--- config.mk ---
export PLATFORM = asap7
export DESIGN_NAME = seg_scan_ctrl
export DESIGN_NICKNAME = d
export VERILOG_FILES = /design/src/rtl/seg_scan_ctrl.sv
export SDC_FILE = /design/constraint.sdc
export NUM_CORES = 1
export LEC_CHECK = 0
export BUFFER_PORTS_ARGS = -buffer_cell BUFx4_ASAP7_75t_R
export CAP_MARGIN = 5
export CORE_MARGIN = 1
export CORE_UTILIZATION = 40
export CORNER = TC
export DETAILED_ROUTE_END_ITERATION = 10
export SLEW_MARGIN = 25
export SYNTH_ARGS = -nofsm -noshare
export SYNTH_HDL_FRONTEND = slang
export SYNTH_SLANG_ARGS = --single-unit
--- constraint.sdc ---
# times in ps, capacitances in fF
create_clock -name clk -period 298 [get_ports clk]
set_clock_uncertainty 15 [all_clocks]
set_input_delay 59.6 -clock clk [delete_from_list [all_inputs] [get_ports clk]]
set_output_delay 59.6 -clock clk [all_outputs]
set_load 2 [all_outputs]
--- src/rtl/seg_scan_ctrl.sv ---
// ---------------------------------------------------------------------------
// seg_scan_ctrl
//   Four-digit seven-segment display controller. A captured binary value is
//   saturated to 9999, converted to BCD by a sequential double-dabble engine
//   (14 shifts), and the resulting digits are time-multiplexed onto shared,
//   active-low segment lines. Leading zeros are blanked through the anode
//   enables; the decimal point on the units digit flags an overflow.
//
// Parameters
//   SCAN_DIV  clock cycles each digit is held before the scan advances (>=2)
//
// Ports
//   clk   in   system clock
//   rst   in   asynchronous, active-high reset
//   num   in   [31:0] unsigned value to display
//   load  in   single-cycle capture request, honoured only while idle
//   busy  out  high while a conversion is in progress
//   an    out  [3:0] digit anodes, active-low, bit0 = units digit
//   seg   out  [7:0] segments, active-low, {dp,g,f,e,d,c,b,a}
// ---------------------------------------------------------------------------
module seg_scan_ctrl #(
    parameter int SCAN_DIV = 50000
) (
    input  logic        clk,
    input  logic        rst,
    input  logic [31:0] num,
    input  logic        load,
    output logic        busy,
    output logic [3:0]  an,
    output logic [7:0]  seg
);

    localparam int              DIV_W    = (SCAN_DIV > 1) ? $clog2(SCAN_DIV) : 1;
    localparam logic [DIV_W-1:0] DIV_LAST = DIV_W'(SCAN_DIV - 1);
    localparam logic [31:0]     MAX_SHOW = 32'd9999;

    typedef enum logic {
        IDLE,
        SHIFT
    } state_t;

    state_t            state_q, state_d;
    logic [13:0]       sat_q, sat_d;      // saturated binary being shifted out
    logic [15:0]       scr_q, scr_d;      // BCD scratch
    logic [3:0]        cnt_q, cnt_d;      // shifts remaining
    logic              ovf_n_q, ovf_n_d;  // overflow flag of the pending value
    logic [15:0]       disp_q, disp_d;    // displayed digits {d3,d2,d1,d0}
    logic              ovf_q, ovf_d;      // overflow flag of the displayed value
    logic [DIV_W-1:0]  div_q, div_d;
    logic [1:0]        idx_q, idx_d;

    logic [15:0]       adj;
    logic [3:0]        mask;
    logic [3:0]        digit;
    logic [6:0]        seg_lo;

    // -----------------------------------------------------------------------
    // Conversion FSM
    // -----------------------------------------------------------------------
    always_comb begin
        // NOTE: every signal gets a default first so no path leaves it
        // unassigned; otherwise synthesis infers a latch to hold it.
        state_d = state_q;
        sat_d   = sat_q;
        scr_d   = scr_q;
        cnt_d   = cnt_q;
        ovf_n_d = ovf_n_q;
        disp_d  = disp_q;
        ovf_d   = ovf_q;
        adj     = scr_q;

        case (state_q)
            IDLE: begin
                if (load) begin
                    sat_d   = (num > MAX_SHOW) ? 14'd9999 : num[13:0];
                    ovf_n_d = (num > MAX_SHOW);
                    scr_d   = '0;
                    cnt_d   = 4'd14;
                    state_d = SHIFT;
                end
            end
            SHIFT: begin
                for (int i = 0; i < 4; i++) begin
                    if (scr_q[4*i +: 4] >= 4'd5) begin
                        adj[4*i +: 4] = scr_q[4*i +: 4] + 4'd3;
                    end
                end
                // The top scratch bit falls off; the value never exceeds 9999.
                {scr_d, sat_d} = {adj, sat_q} << 1;
                cnt_d = cnt_q - 4'd1;
                // Last shift: publish all four digits in one step so the scan
                // never shows a mix of old and new digits.
                if (cnt_q == 4'd1) begin
                    disp_d  = scr_d;
                    ovf_d   = ovf_n_q;
                    state_d = IDLE;
                end
            end
            default: state_d = IDLE;
        endcase
    end

    // -----------------------------------------------------------------------
    // Scan divider and digit index
    // -----------------------------------------------------------------------
    always_comb begin
        div_d = div_q + DIV_W'(1);
        idx_d = idx_q;
        if (div_q == DIV_LAST) begin
            div_d = '0;
            idx_d = idx_q + 2'd1;
        end
    end

    always_ff @(posedge clk or posedge rst) begin
        if (rst) begin
            state_q <= IDLE;
            sat_q   <= '0;
            scr_q   <= '0;
            cnt_q   <= '0;
            ovf_n_q <= 1'b0;
            disp_q  <= '0;
            ovf_q   <= 1'b0;
            div_q   <= '0;
            idx_q   <= '0;
        end else begin
            // NOTE: non-blocking assignments so every register samples the
            // pre-edge values, independent of statement order.
            state_q <= state_d;
            sat_q   <= sat_d;
            scr_q   <= scr_d;
            cnt_q   <= cnt_d;
            ovf_n_q <= ovf_n_d;
            disp_q  <= disp_d;
            ovf_q   <= ovf_d;
            div_q   <= div_d;
            idx_q   <= idx_d;
        end
    end

    // -----------------------------------------------------------------------
    // Display outputs (combinational from idx, digits and overflow)
    // -----------------------------------------------------------------------
    assign busy = (state_q == SHIFT);

    // Leading-zero blanking: a digit lights if it or any higher digit is
    // non-zero; the units digit always lights.
    assign mask[0] = 1'b1;
    assign mask[1] = (disp_q[15:4]  != '0);
    assign mask[2] = (disp_q[15:8]  != '0);
    assign mask[3] = (disp_q[15:12] != '0);

    assign digit = disp_q[4*idx_q +: 4];

    always_comb begin
        case (digit)
            4'd0:    seg_lo = 7'h40;
            4'd1:    seg_lo = 7'h79;
            4'd2:    seg_lo = 7'h24;
            4'd3:    seg_lo = 7'h30;
            4'd4:    seg_lo = 7'h19;
            4'd5:    seg_lo = 7'h12;
            4'd6:    seg_lo = 7'h02;
            4'd7:    seg_lo = 7'h78;
            4'd8:    seg_lo = 7'h00;
            4'd9:    seg_lo = 7'h10;
            default: seg_lo = 7'h7F;
        endcase
    end

    assign an  = ~((4'b0001 << idx_q) & mask);
    assign seg = {~(ovf_q && (idx_q == 2'd0)), seg_lo};

endmodule

# Yosys cells after proc, flatten, opt, wreduce, memory -nomap -nowiden
# Memory sizes are Yosys's and may differ from the RTL's.
# Index checks and enable logic that the tools add are counted.
# classes
n_addsub	7
magnitude_cmp	5
n_eq_ne	3
shifts	2
n_mux	15
bitwise_logic	4
reduce_logical	7
# ops
op	n
> comparator 32 x 14 -> 1 bit, second input constant	1
2-to-1 mux 16 bit	2
one-hot mux 16 bit (2 select lines)	1
2-to-1 mux 14 bit	2
one-hot mux 14 bit (2 select lines)	1
adder 16 x 1 -> 16 bit, second input constant	1
== test 16 bit, second input constant	1
>= comparator 4 x 3 -> 1 bit, second input constant	4
2-to-1 mux 4 bit	4
indexed part select 16 x 5 -> 4 bit	1
adder 4 x 2 -> 4 bit, second input constant	3
nonzero test 12 bit	1
one-hot mux 4 bit (2 select lines)	1
nonzero test 8 bit	1
AND 4 bit	1
== test 4 x 1 -> 1 bit, second input constant	1
NOT 4 bit	1
AND reduction 2 bit	2
nonzero test 4 bit	1
left shift 1 x 2 -> 4 bit, first input constant	1
subtractor 4 x 1 -> 4 bit, second input constant	1
adder 3 x 2 -> 3 bit, second input constant	1
2-to-1 mux 3 bit	1
adder 2 x 1 -> 2 bit, second input constant	1
other kinds (6)	8
# word_totals
register_bits	71
rom_bits	112
in_bits	35
output_inout_bits	13
mem_count	1
# mem_list
name	depth	width	read_ports	rd_ports_with_merged_regs	wr	line_no	source
(name not given)	16	7	1	0	0	156	case (digit)

# Logic depth before layout (Yosys ltp)
# Gate-level depths: netlist (run 1).
# depth
ltp_word	4
depth_mapped	7
mapped_depth_nobuf	5

# Worst setup path after synthesis (run 1)
# OpenSTA, ideal clock, no wires.
# synth_timing
path_type	reg2reg
start	register div_q[0]
end	register div_q[15]
arrival_ps	289.8
t_required_ps	264.1
setup_slack_ps	-25.7
path_stages_with_launch	7
n_path_buf	1
synth_period_minus_slack_ps	323.7
path_cell_list	DFFASRHQNx1 -> OR4x1 -> OR4x1 -> BUFx3 -> OR4x1 -> XOR2x2 -> AND2x2
# synth_between
elab_chain_len	2
elab_cells_between_ends	3
cone_classes	1 x add/sub; 1 x eq/ne; 1 x mux
# synth_lines
element	line_no	source
from (decl)	49	logic [DIV_W-1:0] div_q, div_d;
from (signal assigned)	136	div_q <= div_d;
adder 16 x 1 -> 16 bit or == test 16 bit (tied branches)	107, 109	
2-to-1 mux 16 bit (*)	109	if (div_q == DIV_LAST) begin
via div_d[15]	49	
# The timed path passes the listed nets; every way through them passes the cells marked *.
# A chain may end at the register's enable or synchronous reset.

# Worst setup path in the final report (run 1)
# layout_timing
start	register idx_q[0]
end	output port seg[3]
# layout_between
elab_chain_len	2
# layout_lines
element	line_no	source
from (decl)	50	logic [1:0] idx_q, idx_d;
from (signal assigned)	137	idx_q <= idx_d;
indexed part select 16 x 5 -> 4 bit	153	assign digit = disp_q[4*idx_q +: 4];
memory read (16 x 7 bit)	n/a	
to (decl)	30	output logic [7:0] seg
# No other way between the ends.

==> results of run 1 <==
power by group through the flow:
stage	sequential, mW	combinational [mW]	clock, mW
detailed placement	0.509	0.711	0
global placement	0.509	0.704	0
CTS	0.501	0.737	0.222
finish	0.500	0.743	0.218
floorplan	0.487	0.584	0
global route	0.509	0.784	0.231
kinds of logic after synthesis:
group | Yosys count | synth area share (%)
compound gates | 122 | 22.4
xor+xnor | 17 | 4.64
buf+inv | 60 | 5.86
flops | 71 | 45.9
other cells | 1 | 0.0745
simple gates | 135 | 21.2
state kept, by name, summed over array words and instances (netlist names):
signal / count
ovf_q: 1
idx_q: 2
div_q: 16
scr_q: 16
disp_q: 16
ovf_n_q: 1
busy: 1
sat_q: 14
cnt_q: 4
worst max-delay path, stage by stage, from the launching register on:
cell and delay (ps):
DFFASRHQNx1 79, INVx2 21, OA211x2 45, OR2x2 30, AO21x1 28, AO221x1 32, BUFx4f 20
cell type report:
cell class	instances	area share, %
clock buffer	15	2.60
clock inverter	1	0.0985
inverter	35	2.11
multi-input combinational	274	38.7
sequential	71	36.4
tap	88	3.47
tie	71	4.20
timing repair buffer	90	12.5
worst min-delay path by stage:
stage                                        to  depth (start not counted)            startpoint  slack [ps]
after global placement     sat_q[3]$_DFFE_PP0P_                          1  sat_q[2]$_DFFE_PP0P_          41
after global routing       sat_q[5]$_DFFE_PP0P_                          2                num[5]           4
after detailed placement   sat_q[3]$_DFFE_PP0P_                          1  sat_q[2]$_DFFE_PP0P_          42
after floorplan           sat_q[10]$_DFFE_PP0P_                          1  sat_q[9]$_DFFE_PP0P_          39
after CTS                  sat_q[6]$_DFFE_PP0P_                          2                num[6]           5
final                      sat_q[6]$_DFFE_PP0P_                          2                num[6]           8
cells in the final DEF, fill, tap and decap left out, drive strengths merged:
cell type | netlist | routed
AND2 | 14 | 14
AND3 | 16 | 16
AND4 | 9 | 9
AND5 | 4 | 4
AO21 | 39 | 39
AO22 | 2 | 2
AO221 | 2 | 2
AOI21 | 6 | 6
AOI211 | 2 | 2
AOI22 | 6 | 6
BUF | 25 | 105
DFFASRHQN | 71 | 71
INV | 35 | 36
NAND2 | 35 | 35
NAND3 | 1 | 1
NOR2 | 12 | 12
NOR3 | 2 | 2
OA21 | 23 | 23
OA211 | 14 | 14
OAI21 | 28 | 28
OR2 | 7 | 7
OR3 | 24 | 24
OR4 | 11 | 11
TIEHI | 1 | 71
XNOR2 | 6 | 6
XOR2 | 11 | 11
what timing repair did:
action / in CTS / in global routing
setup buffers: 3 / 2
resized for setup: 22 / 7
hold buffers: 0 / 0
pin swaps: 20 / 10
cloned: 0 / 3
endpoints found under the hold margin: 0 / 0
setup endpoints to repair: 12 / 14
routing by layer:
metal / up-vias / GRT usage (%) / share of wire (%)
M1: 1626 / - / -
M2: 2336 / 15.8 / 40
M3: 165 / 13.5 / 49
M4: 42 / 1.96 / 6.6
M5: 0 / 3.27 / 4.4
M6: 0 / 0 / 0
M7: - / 0 / 0
==> key figures, run 1 <==
Status
  – Outcome: finished, violations left
  – Failing checks: setup timing

Critical path
  – R2r worst-path depth: 5
  – Worst flop-to-flop path endpoint: div_q[12]$_DFF_PP0_
  – Worst R2R Start: div_q[4]$_DFF_PP0_
  – Critical Path Fanout Max: 7
  – Startpoint types: register
  – Critical Path End: seg[3]
  – Critical Path End Type: output pin
  – Critical Path AT: 318 ps
  – Register-to-register setup slack: roughly 6.3 ps
  – Crit path kind: register to output pin
  – Worst path required time: 223 ps
  – Critical Path Start: idx_q[0]$_DFFE_PP0P_

Hold path
  – Tightest Hold Check Type: input pin to register

Synthesis
  – Count leader, synth: DFFASRHQNx1
  – Mapped cell area: between 50 and 60 um^2
  – Top_reg_cell synth: DFFASRHQNx1
  – Syn avg cell area: around 0.14 um^2
  – Register area share after synthesis: 45.9%
  – Post-synth cell types: 28
  – Post-synth top area share: a little under half
  – Yosys top cell by area: DFFASRHQNx1
  – Mapped Cells: 406
  – Syn. warnings: 1
  – Ys async rst share: between 90% and 100%
  – Top cells by area, synth: DFFASRHQNx1 46%, AO21x1 5.8%, OAI21x1 5.6%
  – Synth top cells by count: 71 x DFFASRHQNx1, 39 x AO21x1, 35 x INVx1, 35 x NAND2x1, 28 x OAI21x1
  – Flops & latches, synth: 71

Finish
  – Design Area, Final: 74.0 um^2
  – Fillers: roughly 800
  – Register Area: between 20 and 30 um^2
  – Post-Layout Cell Count: 645
  – P&R area growth vs syn: 26.0%
  – Area occupied by multi-input gates: 28.6 um^2
  – Utilization after layout: 51.7%
  – ANT cells: 0
  – Nets@finish: between 500 and 600
  – Share of cells above drive strength 1: about a third

Power and ir drop
  – Worst VDD drop: 0.00434 V
  – Internal: slightly above 900 uW
  – Tot Pwr: between 1 and 1.5 mW
  – PD cells: 19800 nW/um^2
  – Clock Power Share: 14.9%
  – Switch share: about 37%
  – NetSw: ~530 uW
  – Pleak: 56.3 nW
  – Combinational share of power: 50.8%
  – Sequential fraction of design power: 34.2%

Route
  – Drt drc: 0
  – Via count: around 4200
  – DR WL M4: 71 um
  – M3 routed WL: 530 um
  – Routed len/inst: between 1.5 and 2 um
  – WL M2: around 430 um
  – Routed WL: 1.08 mm
  – DRT Pass-1 Iters: 4
  – Via-to-Cell Ratio: 6.46
  – DRT iter0 DRCs: ~120
  – ANT nets after route: 0

Global route
  – First-pass GRT wire length: 1.80 mm
  – All-Layer GR Usage: 7.00%
  – Vias in the first global route: 3986
  – Gr ovfl total: 0
  – Largest net degree at the start of global routing: 72

Timing
  – Final Slew Violations: 0
  – Setup_tns: -748 ps
  – Clock period minus worst slack: 393 ps
  – Tcrit/Tclk final: 132%
  – RSZ-0062 raised after global routing: yes
  – Final WS setup: -95.1 ps
  – F_max: 2540 MHz
  – Slew headroom: 59.2%
  – Final hold violations: 0
  – Finish-stage setup viols: 11
  – Fin Hold WS: 7.65 ps
  – Worst-Margin Slew: 131 ps

Floorplan
  – Initial Util: between 40% and 50%
  – Die height: 14.1 um
  – Chip width: 14.1 um
  – Core area: 143 um^2
  – Die footprint: around 200 um^2
  – Io pins: 48
  – # rows: 44

Clock tree
  – CTS tree: built
  – Num CTS Buffers: 9
  – Clock sinks: 71
  – Clock latency on the worst-skew pair: 64 ps
  – H-tree level count: 3
  – Maximum root-to-sink buffer count: 2
  – CTS Root Cell: BUFx4
  – CTS clk-pin slew, worst paths: ~22 ps

Place
  – # placed instances: 623
  – Pre-CTS WS: -32.1 ps
  – Post-DP HPWL: 776 um
  – DP Area: between 70 and 80 um^2
  – GP Congestion: 0.524
  – Port bufs: 47

Run
  – Max-Cap Viols: 0
Note: power is estimated with default switching activity, not from simulation.
==> inputs of run 2 (changes only) <==
- CORE_UTILIZATION: 40 -> 54
- PLACE_DENSITY: unset -> 0.79
==> key figures, run 2 (synthesis gave the netlist of run 1 again) <==
Critical path
  – Worst path required time: 223 ps
  – Crit-path max cell delay: between 80 and 90 ps
  – Crit path kind: register to output pin
  – Critical Path Start: idx_q[0]$_DFFE_PP0P_
  – Critical Path Fanout Max: 7
  – Critical Path End: seg[3]
  – Critical Path End Type: output pin
  – Critical Path AT: between 300 and 400 ps
  – Register-to-register setup slack: a little over 6 ps
  – Worst flop-to-flop path endpoint: div_q[12]$_DFF_PP0_
  – Startpoint types: register
  – R2r worst-path depth: 5
  – Worst path cell trace: INVx2 -> OA211x2 -> OR2x6 -> AO21x1 -> AO221x1 -> BUFx4f
  – Worst R2R Start: div_q[5]$_DFF_PP0_
  – Slowest cell on crit path: DFFASRHQNx1

Power and ir drop
  – Switch share: a little under two fifths
  – Sequential fraction of design power: 35.1%
  – Worst VDD drop: 0.00976 V
  – NetSw: about 550 uW
  – Pleak: 56.0 nW
  – Clock Power Share: 11.9%
  – Internal: between 800 and 900 uW
  – Combinational share of power: 53.0%
  – PD cells: 19500 nW/um^2

Global route
  – M4 GRT Util: 3.13%
  – Routing usage on M3: 18.3%
  – Most used routing layer: M2
  – First-pass GRT wire length: about 1.8 mm
  – M2 Usage GRT: 19.6%
  – All-Layer GR Usage: 8.94%
  – Gr ovfl total: 0
  – Vias in the first global route: 3951
  – Largest net degree at the start of global routing: 55

Route
  – Via count: ~4200
  – DRT iter0 DRCs: 119
  – ANT nets after route: 0
  – Routed WL: 1.07 mm
  – Via-to-Cell Ratio: 6.63
  – Routed len/inst: 1.67 um
  – Drt drc: 0
  – DRT Pass-1 Iters: 2

Timing
  – Worst-Margin Slew: between 100 and 150 ps
  – F_max: 2550 MHz
  – Final WS setup: -94.9 ps
  – Final hold violations: 0
  – Finish-stage setup viols: 11
  – RSZ-0062 raised after global routing: yes
  – Slew headroom: 67.2%
  – Clock period minus worst slack: 393 ps
  – Fin Hold WS: about 11 ps
  – Tcrit/Tclk final: 132%
  – Final Slew Violations: 0

Floorplan
  – Io pins: 48
  – Die height: 12.4 um
  – Initial Util: a little under three fifths
  – Core area: 106 um^2
  – Die footprint: approximately 150 um^2
  – # rows: 38
  – Chip width: 12.4 um

Clock tree
  – CTS clk-pin slew, worst paths: 37 ps
  – H-tree level count: 3
  – CTS Root Cell: BUFx2
  – Maximum root-to-sink buffer count: 2
  – Clock sinks: 71
  – CTS tree: built
  – Clock latency on the worst-skew pair: roughly 65 ps
  – Num CTS Buffers: 9

Finish
  – ANT cells: 0
  – Area occupied by multi-input gates: 28.7 um^2
  – Fillers: 560
  – Nets@finish: between 500 and 600
  – Register Area: 26.9 um^2
  – Design Area, Final: 73.6 um^2
  – Top Registers: disp_q x16, div_q x16, scr_q x16
  – Most frequent cells in the layout: 71 x DFFASRHQNx1, 71 x TIEHIx1, 39 x AO21x1, 39 x BUFx3, 36 x BUFx4
  – Share of cells above drive strength 1: 34.1%
  – P&R area growth vs syn: 25.5%

Place
  – Port bufs: 47
  – Post-DP HPWL: 789 um
  – Pre-CTS WS: -31.4 ps
  – DP Area: 70.4 um^2
  – GP Congestion: 0.530

Status
  – Outcome: finished, violations left
  – Failing checks: setup timing

Hold path
  – Tightest Hold Check Type: input pin to async pin

Run
  – Max-Cap Viols: 0
run 2: critical path: cells and delay by family, from the launching register on:
kind                   cells  cell delay, ps
AOI/OAI and AO/OA          3             102
DFF                        1              81
buffers and inverters      2              41
and+or+nand+nor            1              31
run 2: final cells by class:
| type | instances | share of cell area (%) |
|---|---|---|
| multi-input combinational | 274 | 38.9 |
| sequential | 71 | 36.5 |
| timing repair buffer | 96 | 13.1 |
| tie | 71 | 4.22 |
| tap | 76 | 3.01 |
| inverter | 35 | 2.14 |
| clock buffer | 14 | 1.80 |
| clock inverter | 2 | 0.218 |
run 2: how the worst min path moves through the flow:
| stage | cells past startpoint | endpoint | slack, ps | from |
|---|---|---|---|---|
| final | 3 | sat_q[2]$_DFFE_PP0P_ | 11 | rst |
| after global routing | 3 | scr_q[15]$_DFFE_PP0P_ | 6 | rst |
| after CTS | 2 | sat_q[5]$_DFFE_PP0P_ | 0.04 | num[5] |
| after detailed placement | 1 | sat_q[9]$_DFFE_PP0P_ | 42 | sat_q[8]$_DFFE_PP0P_ |
| after global placement | 1 | sat_q[10]$_DFFE_PP0P_ | 42 | sat_q[9]$_DFFE_PP0P_ |
| after floorplan | 1 | sat_q[10]$_DFFE_PP0P_ | 39 | sat_q[9]$_DFFE_PP0P_ |
run 2: metrics by stage:
| step | std cells | power [mW] | utilization [%] | TNS [ps] |
|---|---|---|---|---|
| global route | 639 | 1.49 | 69.2 | -927 |
| global placement | 611 | 1.21 | 66.1 | -151 |
| CTS | 633 | 1.43 | 68.5 | -772 |
| floorplan | 476 | 1.07 | - | -46.2 |
| finish | 639 | 1.43 | 69.2 | -767 |
| detailed placement | 611 | 1.23 | 66.1 | -190 |
run 2: power by group through the flow:
stage	Combinational [mW]	Clock, mW	Sequential (mW)
2_1_floorplan	0.584	0	0.487
3_3_place_gp	0.705	0	0.507
3_5_place_dp	0.716	0	0.511
4_1_cts	0.752	0.172	0.501
5_1_grt	0.794	0.181	0.510
6_report	0.760	0.170	0.502
run 2: per-layer routing:
| metal | part of all wire, % | wire length [um] |
|---|---|---|
| M2 | 37 | 391 |
| M3 | 51 | 544 |
| M4 | 9.9 | 106 |
| M5 | 2.2 | 24 |
| M6 | 0 | 0 |
| M7 | 0 | 0 |
run 2: timing repair:
item	CTS	global route
gates resized for setup	19	6
endpoints found under the setup margin	13	14
cloned	1	0
pin swaps	19	1
endpoints found under the hold margin	17	4
setup buffers	5	2
hold buffers	1	4
